[src/rtl/mips_pkg.sv]
// Shared fetch-side definitions: instruction width, default PC width, fetch FSM states, NOP word.
// Latency: n/a (declarations only).
// Backpressure: n/a.
package mips_pkg;
    localparam int INSTR_W  = 32;
    localparam int DEF_PC_W = 7;
    localparam logic [INSTR_W-1:0] NOP_WORD = 32'h0;

    typedef enum logic [1:0] {
        ST_RUN   = 2'd0,
        ST_DRAIN = 2'd1,
        ST_HALT  = 2'd2
    } fetch_state_e;
endpackage

[src/rtl/prefetch_fifo.sv]
// Generic DEPTH x W synchronous FIFO with push/pop/flush; head is a registered-array read.
// Latency: a push is visible at the head on the edge after it is written (no bypass).
// Backpressure: push while full and pop while empty are ignored; flush wins over push/pop.
// Ports: clk, rst (sync active-high); i_push/i_push_dat, i_pop, i_flush;
//        o_head_dat, o_count (log2(DEPTH)+1 bits), o_full, o_empty.
module prefetch_fifo #(
    parameter int DEPTH = 4,
    parameter int W     = 39,
    localparam int AW   = $clog2(DEPTH)
) (
    input  logic          clk,
    input  logic          rst,
    input  logic          i_push,
    input  logic [W-1:0]  i_push_dat,
    input  logic          i_pop,
    input  logic          i_flush,
    output logic [W-1:0]  o_head_dat,
    output logic [AW:0]   o_count,
    output logic          o_full,
    output logic          o_empty
);
    logic [W-1:0]  r_mem [DEPTH];
    logic [AW-1:0] r_wr_ptr;
    logic [AW-1:0] r_rd_ptr;
    logic [AW:0]   r_count;
    logic          w_push_ok;
    logic          w_pop_ok;

    assign o_full    = (r_count == (AW+1)'(DEPTH));
    assign o_empty   = (r_count == '0);
    assign o_count   = r_count;
    assign o_head_dat = r_mem[r_rd_ptr];
    assign w_push_ok = i_push && !o_full;
    assign w_pop_ok  = i_pop && !o_empty;

    // Pointers are exactly log2(DEPTH) bits, so they wrap on their own.
    always_ff @(posedge clk) begin
        if (rst || i_flush) begin
            r_wr_ptr <= '0;
            r_rd_ptr <= '0;
            r_count  <= '0;
        end else begin
            if (w_push_ok) r_wr_ptr <= r_wr_ptr + AW'(1);
            if (w_pop_ok)  r_rd_ptr <= r_rd_ptr + AW'(1);
            case ({w_push_ok, w_pop_ok})
                2'b10:   r_count <= r_count + (AW+1)'(1);
                2'b01:   r_count <= r_count - (AW+1)'(1);
                default: r_count <= r_count;
            endcase
        end
    end

    // Storage needs no reset: the head is only meaningful when not empty.
    always_ff @(posedge clk) begin
        if (!rst && !i_flush && w_push_ok) r_mem[r_wr_ptr] <= i_push_dat;
    end
endmodule

[src/rtl/fetch_prefetch_unit.sv]
// Instruction fetch: owns the PC, reads 1-cycle imem, buffers words in a prefetch FIFO for decode.
// Latency: first instruction visible 2 cycles after reset/redirect (issue, return, FIFO head).
// Backpressure: id_valid/id_ready; issue only while FIFO count + in-flight < DEPTH.
// Ports: clk, rst (sync active-high); imem_rd_en/imem_addr/imem_rdata; id_valid/id_ready/
//        id_instr/id_pc/id_pc4; redirect_valid/redirect_pc; halted; misalign_err.
// Optional: FETCH_PERF_EN adds saturating perf_stall_cycles, perf_flushes, perf_fetched.
module fetch_prefetch_unit
    import mips_pkg::*;
#(
    parameter int              PC_W     = DEF_PC_W,
    parameter int              DEPTH    = 4,
    parameter logic [PC_W-1:0] RESET_PC = '0,
    parameter logic [PC_W-1:0] HALT_PC  = 7'h7C
) (
    input  logic               clk,
    input  logic               rst,
    output logic               imem_rd_en,
    output logic [PC_W-1:0]    imem_addr,
    input  logic [INSTR_W-1:0] imem_rdata,
    output logic               id_valid,
    input  logic               id_ready,
    output logic [INSTR_W-1:0] id_instr,
    output logic [PC_W-1:0]    id_pc,
    output logic [PC_W-1:0]    id_pc4,
    input  logic               redirect_valid,
    input  logic [PC_W-1:0]    redirect_pc,
    output logic               halted,
    output logic               misalign_err
`ifdef FETCH_PERF_EN
    ,
    output logic [31:0]        perf_stall_cycles,
    output logic [15:0]        perf_flushes,
    output logic [31:0]        perf_fetched
`endif
);
    localparam int AW = $clog2(DEPTH);
    localparam int FW = PC_W + INSTR_W;

    fetch_state_e     r_state;
    fetch_state_e     w_state_nxt;
    logic [PC_W-1:0]  r_fetch_pc;
    logic [PC_W-1:0]  r_inflight_pc;
    logic             r_inflight;
    logic             r_misalign;
    logic             w_issue;
    logic             w_credit_ok;
    logic             w_push;
    logic             w_pop;
    logic             w_empty;
    logic             w_full;
    logic [AW:0]      w_count;
    logic [FW-1:0]    w_head;
    logic [PC_W-1:0]  w_head_pc;

    // Count without the same-cycle pop: conservative, but still sustains one word per cycle.
    assign w_credit_ok = (32'(w_count) + 32'(r_inflight)) < 32'(DEPTH);

    always_ff @(posedge clk) begin
        if (rst) r_state <= ST_RUN;
        else     r_state <= w_state_nxt;
    end

    always_comb begin
        w_state_nxt = r_state;
        w_issue     = 1'b0;
        case (r_state)
            ST_RUN: begin
                if (w_credit_ok) begin
                    w_issue = 1'b1;
                    if (r_fetch_pc == HALT_PC) w_state_nxt = ST_DRAIN;
                end
            end
            ST_DRAIN: begin
                if (w_empty && !r_inflight) w_state_nxt = ST_HALT;
            end
            ST_HALT:  w_state_nxt = ST_HALT;
            default:  w_state_nxt = ST_RUN;
        endcase
        // A redirect restarts fetch next cycle; nothing is issued from the stale PC.
        if (redirect_valid) begin
            w_issue     = 1'b0;
            w_state_nxt = ST_RUN;
        end
        if (rst) w_issue = 1'b0;
    end

    // Clearing r_inflight on redirect is what kills the outstanding return.
    always_ff @(posedge clk) begin
        if (rst) begin
            r_fetch_pc    <= RESET_PC;
            r_inflight    <= 1'b0;
            r_inflight_pc <= '0;
            r_misalign    <= 1'b0;
        end else if (redirect_valid) begin
            r_fetch_pc <= {redirect_pc[PC_W-1:2], 2'b00};
            r_inflight <= 1'b0;
            if (|redirect_pc[1:0]) r_misalign <= 1'b1;
        end else begin
            r_inflight <= w_issue;
            if (w_issue) begin
                r_inflight_pc <= r_fetch_pc;
                r_fetch_pc    <= r_fetch_pc + PC_W'(4);
            end
        end
    end

    assign w_push = r_inflight && !w_full;
    assign w_pop  = id_valid && id_ready && !redirect_valid;

    prefetch_fifo #(
        .DEPTH (DEPTH),
        .W     (FW)
    ) u_fifo (
        .clk        (clk),
        .rst        (rst),
        .i_push     (w_push),
        .i_push_dat ({r_inflight_pc, imem_rdata}),
        .i_pop      (w_pop),
        .i_flush    (redirect_valid),
        .o_head_dat (w_head),
        .o_count    (w_count),
        .o_full     (w_full),
        .o_empty    (w_empty)
    );

    assign w_head_pc    = w_head[FW-1 -: PC_W];
    assign id_valid     = !w_empty;
    assign id_instr     = w_empty ? NOP_WORD : w_head[INSTR_W-1:0];
    assign id_pc        = w_empty ? '0 : w_head_pc;
    assign id_pc4       = w_empty ? '0 : (w_head_pc + PC_W'(4));
    assign imem_rd_en   = w_issue;
    assign imem_addr    = r_fetch_pc;
    assign halted       = (r_state == ST_HALT);
    assign misalign_err = r_misalign;

`ifdef FETCH_PERF_EN
    logic [31:0] r_perf_stall;
    logic [15:0] r_perf_flush;
    logic [31:0] r_perf_fetch;

    always_ff @(posedge clk) begin
        if (rst) begin
            r_perf_stall <= '0;
            r_perf_flush <= '0;
            r_perf_fetch <= '0;
        end else begin
            if (id_ready && !id_valid && !halted && !(&r_perf_stall))
                r_perf_stall <= r_perf_stall + 32'd1;
            if (redirect_valid && !(&r_perf_flush))
                r_perf_flush <= r_perf_flush + 16'd1;
            if (w_pop && !(&r_perf_fetch))
                r_perf_fetch <= r_perf_fetch + 32'd1;
        end
    end

    assign perf_stall_cycles = r_perf_stall;
    assign perf_flushes      = r_perf_flush;
    assign perf_fetched      = r_perf_fetch;
`endif
endmodule

[config.mk]
export PLATFORM = ihp-sg13g2
export DESIGN_NAME = fetch_prefetch_unit
export DESIGN_NICKNAME = d
export VERILOG_FILES = /design/src/rtl/mips_pkg.sv /design/src/rtl/prefetch_fifo.sv /design/src/rtl/fetch_prefetch_unit.sv
export SDC_FILE = /design/constraint.sdc
export NUM_CORES = 1
export LEC_CHECK = 0
export BUFFER_PORTS_ARGS = -buffer_cell sg13g2_buf_1
export CAP_MARGIN = 40
export CORE_MARGIN = 17
export CORE_UTILIZATION = 55
export CTS_CLUSTER_DIAMETER = 150
export CTS_CLUSTER_SIZE = 7
export DETAILED_ROUTE_END_ITERATION = 7
export PLACE_DENSITY = 0.78
export SYNTH_ARGS = -nofsm -noshare
export SYNTH_HDL_FRONTEND = slang
export SYNTH_SLANG_ARGS = --single-unit
[constraint.sdc]
create_clock -name clk -period 2.4 [get_ports clk]
set_input_delay 0.12 -clock clk [delete_from_list [all_inputs] [get_ports clk]]
set_output_delay 0.12 -clock clk [all_outputs]
set_load 0.05 [all_outputs]
==> results.md, run 1 <==
- Post-DP HPWL: 18.0 mm
- Crit end category: output pin
- Startpoint types: register
- Crit Path Max Fanout: 8
- Pleak: 0.599 uW
- Most used DFF post-synth: dfrbpq_1
- Design Area, Final: 18400 um2
- Largest cells by area after synthesis: dfrbpq_1 58%, mux2_1 19%, mux4_1 9.7%
- VDD IR max: 3.10 mV
- Nets: 947
- CTS tree: done
- Initial antenna violation count: 0
- RR Startpoint: u_fifo.o_count[0]
- Synth area leader: dfrbpq_1
- Commonest cells in the netlist: 171 x dfrbpq_1, 152 x mux2_1, 43 x and2_1
- CTS max path bufs: 3
- Sequential area share after synthesis: 57.7%
- Status: finished, violations left
- Gr usage total: 8.73%
- Final hold violation count: 0
- Hold EP: imem_addr[6]
- Biggest cell delay along the critical path: 0.39 ns
- Well Taps: 0
- Vias per cell: 5.47
- Setup-failing EPs final: 0
- Reg2Reg Depth: 5
- CP dominant cell by count: buf_1
- Mapped Area: 14500 um2
- Drt wl/cell: 27.2 um
- PD cells: 416 nW/um2
- Highest Clock Rate: 485 MHz
- Area delta synth->final: 26.6%
- Seq cells post-synth: 171
- Starting Density: 56.6%
- GPL Wtd Cong: 0.520
- Largest net degree at the start of global routing: 17
- TritonCTS Buffers: 49
- CTS H-tree lvls: 5
- R2R Path End: u_fifo.r_mem[1][15]
- I/O pin count: 100
- Die ar.: 38600 um2
- Failing checks: max-fanout violations
- Worst Min Path Start: redirect_valid
- Critical path data arrival time: 1.94 ns
- Most common cell in the netlist: dfrbpq_1
- Row count: 42
- PortBufs: 93
- Syn avg cell area: 26.7 um2
- Reg clk slew, reported paths: 0.03 ns
- Clk sinks: 171
- Clock Latency Late Sink: 0.37 ns
- WS Path Type: register to output pin
- Worst path cell trace: buf_2 > buf_1 > mux4_1 > and2_1 > buf_1
- Die height: 197 um
- Worst Hold Class: primary input to register
- Core Area: 25700 um2
- Share of layout cells above drive strength 1: 6.46%
- Cell variety after synth: 30
- Hold Path Stages: 3
- Total gr overflow: 0
- Routed Antenna Nets: 0
- Area after DPL: 16100 um2
- Vias in the first global route: 5642
- Width of the die: 197 um
- Yosys top cell area share: 57.7%
- First-pass GRT wire length: 39.4 mm
- Max_cap viols: 0
- 1st-iter DRT viols: 177
- Worst-margin pin slew: 0.528 ns
- DR vias: 4994
- Post-layout minimum cycle time: 2.06 ns
- Syn Inst Count: 544
- R2r setup slk: 0.73 ns
- Setup Skew: 0.00511 ns
- Ys Warns: 1
- Diodes inserted: 0
- RSZ-0062 raised after global routing: no
- Pins over their fanout limit: 1
- Post-CTS sizing: 0
- Pins over their slew limit: 0
- Total Wirelength: 24.8 mm
- Clock root cell: buf_8
- Setup TNS: 0 ns
- Drc violations: 0
- Final Core Density: 71.6%
- Part of the cycle the worst path needs: 85.9%
- CP Data Required Time: 2.28 ns
- Max-slew headroom: 78.9%
- First-pass iteration count of the detailed router: 4
- Slowest-stage cell, CP: dfrbpq_1
## registers in the layout, indices dropped and copies added (netlist names), named ones only
name	cells
misalign_err	1
r_inflight_pc	5
u_fifo.o_count	3
u_fifo.r_rd_ptr	2
r_inflight	1
r_state	2
imem_addr	5
u_fifo.r_mem	148
u_fifo.r_wr_ptr	2
## critical path: cells and delay by family (launching register included)
| kind | cells | cell delay, ns |
|---|---|---|
| muxes | 1 | 0.32 |
| and+or+nand+nor | 1 | 0.09 |
| buffers and inverters | 3 | 0.77 |
| DFF | 1 | 0.39 |
## where the power goes
part | switching [uW] | total, uW | internal [uW]
Sequential | 79.8 | 4220 | 4140
Clock | 918 | 2910 | 1990
Combinational | 230 | 516 | 286
Total | 1230 | 7640 | 6410
## how the worst max path moves through the flow
stage          slack, ns     start           end  depth (start not counted)
2_1_floorplan       1.17  register     id_pc4[6]                          6
3_3_place_gp        0.72  register  id_instr[19]                          5
3_5_place_dp        0.70  register  id_instr[20]                          5
4_1_cts             0.30  register  id_instr[20]                          5
5_1_grt             0.23  register  id_instr[19]                          5
6_report            0.34  register  id_instr[19]                          5
## cell type report
class,count,area (um2)
Sequential cell,171,8380
Fill cell,1043,7300
Multi-Input combinational cell,319,5440
Timing Repair Buffer,176,1660
Clock buffer,49,1500
Tie cell,177,1280
Clock inverter,11,59.9
Inverter,10,56.2
## metal layers
| layer | routed length [um] | GRT usage (%) |
|---|---|---|
| Metal5 | 0 | 0 |
| Metal4 | 327 | 0.172 |
| Metal3 | 10500 | 13.3 |
| Metal2 | 14000 | 22.5 |
## cell families after synthesis
group / share of synthesized area [%]
XOR/XNOR: 1.30
AND/OR/NAND/NOR: 6.30
multiplexers: 28.7
buffers and inverters: 4.75
flip-flops: 57.7
other: 0.0999
AO/OA/AOI/OAI: 1.19
## cells in the final DEF, fill, tap and decap left out
cell type	n
a21o_1	2
a21oi_1	7
a21oi_2	2
and2_1	43
and4_1	3
buf_1	131
buf_16	16
buf_2	4
buf_8	33
dfrbpq_1	171
dlygate4sd3_1	41
inv_1	20
inv_2	1
mux2_1	152
mux4_1	37
nand2_1	7
nand2b_1	1
nand3_1	8
nand4_1	5
nor2_1	20
nor2b_1	5
nor3_1	3
nor3_2	2
nor4_2	1
o21ai_1	6
or2_1	1
or3_1	1
tiehi	171
tielo	6
xnor2_1	12
xor2_1	1
## stage by stage
step           total power, uW  setup WS [ns]  cells  hold WS (ns)
2_1_floorplan             4600           1.17    719         0.227
3_3_place_gp              4690          0.719    812         0.288
3_5_place_dp              4720          0.698    812         0.300
4_1_cts                   7670          0.303    913        0.0233
5_1_grt                   7850          0.231    913        0.0636
6_report                  7640          0.339    913        0.0411
## what timing repair did
| action | 4_1_cts | 5_1_grt |
|---|---|---|
| hold buffers | 41 | 0 |
| endpoints found under the setup margin | 0 | 0 |
| setup buffers | 0 | 0 |
| hold endpoints to repair | 128 | 0 |
Power figures use the tool's default switching activity.
==> run 2: changes to the inputs <==
- CTS_BUF_LIST: unset -> sg13g2_buf_8
==> results.md, run 2 (same netlist as run 1, synthesis figures left out) <==
- Net Sw Frac: 16.2%
- Highest Clock Rate: 497 MHz
- Diodes inserted: 0
- Part of the cycle the worst path needs: 83.8%
- Final Core Density: 67.8%
- Status: finished, violations left
- TritonCTS Buffers: 49
- Hold Path Stages: 3
- CTS H-tree lvls: 5
- CTS max path bufs: 3
- Setup-failing EPs final: 0
- Final hold violation count: 0
- Commonest cells after routing, fill and taps aside: 171 x dfrbpq_1, 171 x tiehi, 152 x mux2_1, 131 x buf_1, 49 x buf_8
- Width of the die: 197 um
- Clock Latency Late Sink: 0.30 ns
- Worst-margin pin slew: 0.562 ns
- 1st-iter DRT viols: 206
- CP Data Required Time: 2.28 ns
- Core Area: 25700 um2
- Critical path data arrival time: 1.89 ns
- Final Power: 7030 uW
- Clk sinks: 171
- Worst Hold Class: primary input to register
- Setup TNS: 0 ns
- WP buf/inv: 3
- Vias per cell: 5.55
- Starting Density: 56.6%
- Drt wl/cell: 27.6 um
- Reg clk slew, reported paths: 0.03 ns
- DR vias: 4860
- Crit end category: output pin
- Reg2Reg Depth: 5
- Vias in the first global route: 5431
- VDD IR max: 4.63 mV
- PortBufs: 93
- Routed Antenna Nets: 0
- Combinational Power Share: 6.8%
- CP dominant cell by count: buf_1
- Part of the power in the clock network: 33.3%
- Die ar.: 38600 um2
- Post-CTS sizing: 0
- Pleak: 0.631 uW
- Biggest cell delay along the critical path: 0.39 ns
- Share of layout cells above drive strength 1: 6.74%
- Total gr overflow: 0
- Sequential share of power: 59.9%
- Crit Path Max Fanout: 8
- Internal power: 5900 uW
- Nets: 909
- Net Sw Power: 1140 uW
- Pins over their slew limit: 0
- Post-DP HPWL: 18.0 mm
- Clock root cell: buf_8
- Largest net degree at the start of global routing: 17
- Well Taps: 0
- Setup Skew: 0.00514 ns
- Startpoint types: register
- Biggest register: u_fifo.r_mem
- First-pass iteration count of the detailed router: 4
- Gr usage total: 8.55%
- PD cells: 404 nW/um2
- Initial antenna violation count: 0
- Critical path depth: 5
- Worst path cell trace: buf_2 > buf_1 > mux4_1 > and2_1 > buf_1
- Post-layout worst setup margin: 0.388 ns
- Max FFs per register: 148
- Fillers: 1131
- Failing checks: max-fanout violations
- CTS tree: done
- Critical path's top delay family: buffers and inverters
- Dpl ws: 0.698 ns
- Pins over their fanout limit: 1
- Max-slew headroom: 77.6%
- Row count: 42
- Post-layout minimum cycle time: 2.01 ns
- Hold Slack: 0.0244 ns
- Max_cap viols: 0
- Drc violations: 0
- Slowest-stage cell, CP: dfrbpq_1
- RSZ-0062 raised after global routing: no
- First-pass GRT wire length: 38.2 mm
- Die height: 197 um
- Total Wirelength: 24.1 mm
- I/O pin count: 100
- GPL Wtd Cong: 0.520
- WS Path Type: register to output pin
- Area delta synth->final: 19.9%
[run 2: cell count changes in the layout (fill, tap and decap cells not counted), sizes merged]
cell / before / now
dlygate4sd3: 41 / 3
[run 2: area by class of cell]
cell class	instances	area (um2)	area share, %
clock buffer	49	1160	6.64
clock inverter	11	59.9	0.344
inverter	10	56.2	0.323
multi-input combinational	319	5440	31.3
sequential	171	8380	48.1
tie	177	1280	7.38
timing repair buffer	138	1040	5.95
[run 2: worst reg2reg max path: stages, from the launching register on]
cell and delay (ns):
dfrbpq_1 0.26, nor2_1 0.09, a21oi_2 0.18, nand4_1 0.53, buf_1 0.33, mux2_1 0.19
[run 2: metal layers]
layer	wire length [um]	global-route usage, %	vias to the layer above
Metal1	-	-	2600
Metal2	13300	22.0	2204
Metal3	10400	13.0	56
Metal4	387	0.195	0
Metal5	0	0	-
[run 2: stage by stage]
step,instance area [um2],instances
2_1_floorplan,15800,719
3_3_place_gp,16100,812
3_5_place_dp,16100,812
4_1_cts,17400,875
5_1_grt,17400,875
6_report,17400,875
[run 2: path summary, 6_finish.rpt]
kind | from | to | slack, ns
setup / recovery | register | id_instr[19] | 0.39
hold / removal | redirect_pc[4] | imem_addr[4] | 0.02
setup reg to reg | u_fifo.o_count[0] | u_fifo.r_mem[3][25] | 0.71
hold reg to reg | misalign_err | misalign_err | 0.30
[run 2: power by group through the flow]
stage	combinational (uW)	clock, uW	sequential [uW]
finish	475	2340	4220
global route	516	2500	4230
CTS	474	2370	4220
detailed placement	465	0	4250
global placement	452	0	4240
floorplan	370	0	4230
[run 2: timing repair]
action,4_1_cts,5_1_grt
hold buffers,3,0
hold endpoints to repair,3,0
endpoints found under the setup margin,0,0
setup buffers,0,0
==> run 3: changes to the inputs <==
- CORE_UTILIZATION: 55 -> 53
- PLACE_DENSITY: 0.78 -> 0.79
- clock period: 2.4 -> 1.8 ns (I/O delays scaled with it)
==> results.md, run 3 (same netlist as run 1, synthesis figures left out) <==
- Status: finished, violations left
- Failing checks: max-fanout violations
- CTS tree: done
- Pins over their fanout limit: 1
- First-pass GRT wire length: 38.1 mm
- Post-DP HPWL: 18.3 mm
- Multi-input logic area: 5440 um2
- Share of layout cells above drive strength 1: 7.95%
- Highest Clock Rate: 604 MHz
- Crit end category: output pin
- Pleak: 0.693 uW
- Internal power: 7880 uW
- Setup repair bufs after CTS: 0
- Max_cap viols: 0
- Worst-margin pin slew: 0.349 ns
- Pins over their slew limit: 0
- Combinational Power Share: 6.9%
- Clk sinks: 171
- VDD IR max: 13.6 mV
- Dpl ws: 0.277 ns
- Routed Antenna Nets: 0
- Die ar.: 39800 um2
- Total Wirelength: 24.3 mm
- Crit Path Max Fanout: 8
- Clock Latency Late Sink: 0.31 ns
- GPL Wtd Cong: 0.507
- Final Core Density: 66.0%
- CTS max path bufs: 3
- Max FFs per register: 148
- Largest net degree at the start of global routing: 17
- DR WL Metal4: 180 um
- Drc violations: 0
- Diodes inserted: 0
- DR vias: 4915
- Setup TNS: 0 ns
- Drt wl/cell: 27.2 um
- Worst Hold Class: primary input to register
- Part of the cycle the worst path needs: 92.0%
- Core Area: 26800 um2
- Net Sw Frac: 16.4%
- Well Taps: 0
- Critical path data arrival time: 1.57 ns
- PortBufs: 93
- RSZ-0062 raised after global routing: no
- Final hold violation count: 0
- Max-slew headroom: 86.1%
- Post-layout minimum cycle time: 1.66 ns
- Initial antenna violation count: 0
- WS Path Type: register to output pin
- Vias in the first global route: 5475
- Nets: 927
- Register area: 8380 um2
- Commonest cells after routing, fill and taps aside: 171 x dfrbpq_1, 171 x tiehi, 152 x mux2_1, 129 x buf_1, 55 x buf_8
- Setup Skew: 0.00650 ns
- Area delta synth->final: 22.0%
- Row count: 43
- I/O pin count: 100
- CP Data Required Time: 1.71 ns
- CTS H-tree lvls: 5
- Net Sw Power: 1540 uW
- Die height: 200 um
- Fillers: 1177
- Starting Density: 54.1%
- Sequential share of power: 59.8%
- Setup-failing EPs final: 0
- Metal2 Routed Length: 13.6 mm
- Clock root cell: buf_8
- First-pass iteration count of the detailed router: 4
- Startpoint types: register
- TritonCTS Buffers: 49
- Reg clk slew, reported paths: 0.03 ns
- Metal3 Wirelength: 10.5 mm
- Part of the power in the clock network: 33.4%
- Vias per cell: 5.50
- Hold Slack: 0.0216 ns
- 1st-iter DRT viols: 190
- Gr usage total: 8.39%
- Post-layout worst setup margin: 0.145 ns
- Width of the die: 200 um
- Biggest register: u_fifo.r_mem
- PD cells: 531 nW/um2
- Total gr overflow: 0
run 3: cell count changes in the layout (fill, tap and decap cells not counted), sizes merged:
cell	previous run	this run
buf	184	194
dlygate4sd3	3	11
run 3: path summary, 6_finish.rpt:
| kind | from | cells after the start | endpoint | slack, ns |
|---|---|---|---|---|
| max | register | 5 | id_instr[1] | 0.14 |
| min | redirect_pc[1] | 3 | misalign_err | 0.02 |
| max reg2reg | u_fifo.o_count[0] | 6 | u_fifo.r_mem[2][21] | 0.27 |
| min reg2reg | misalign_err | 2 | misalign_err | 0.29 |
run 3: what timing repair did:
item,in CTS,in global routing
endpoints found under the hold margin,18,3
setup endpoints to repair,0,1
gates resized for setup,0,1
hold buffers,10,1
run 3: power groups by stage:
stage                     Combinational [uW]  Clock, uW  Sequential [uW]
final                                    647       3140             5630
after floorplan                          494          0             5640
after global placement                   607          0             5660
after CTS                                643       3170             5630
after global routing                     700       3340             5650
after detailed placement                 624          0             5670
run 3: worst max-delay path: stages (launching register included):
cell      delay, ns
dfrbpq_1       0.30
buf_8          0.16
buf_1          0.23
mux4_1         0.29
and2_1         0.09
buf_1          0.18
run 3: cell type report:
cell class	instances	share of cell area, %
Clock buffer	49	6.52
Inverter	10	0.317
Sequential cell	171	47.3
Tie cell	177	7.25
Clock inverter	11	0.338
Multi-Input combinational cell	319	30.7
Timing Repair Buffer	156	7.61
run 3: layer usage:
| layer | global-route usage [%] | share of wire, % |
|---|---|---|
| Metal2 | 21.2 | 56 |
| Metal3 | 13.2 | 43 |
| Metal4 | 0 | 0.74 |
| Metal5 | 0 | 0 |
run 3: per-stage QoR:
stage	total power, uW	instances	cell area (um2)
finish	9420	893	17700
global route	9680	893	17700
CTS	9440	892	17700
detailed placement	6290	822	16300
global placement	6260	822	16300
floorplan	6130	719	15800
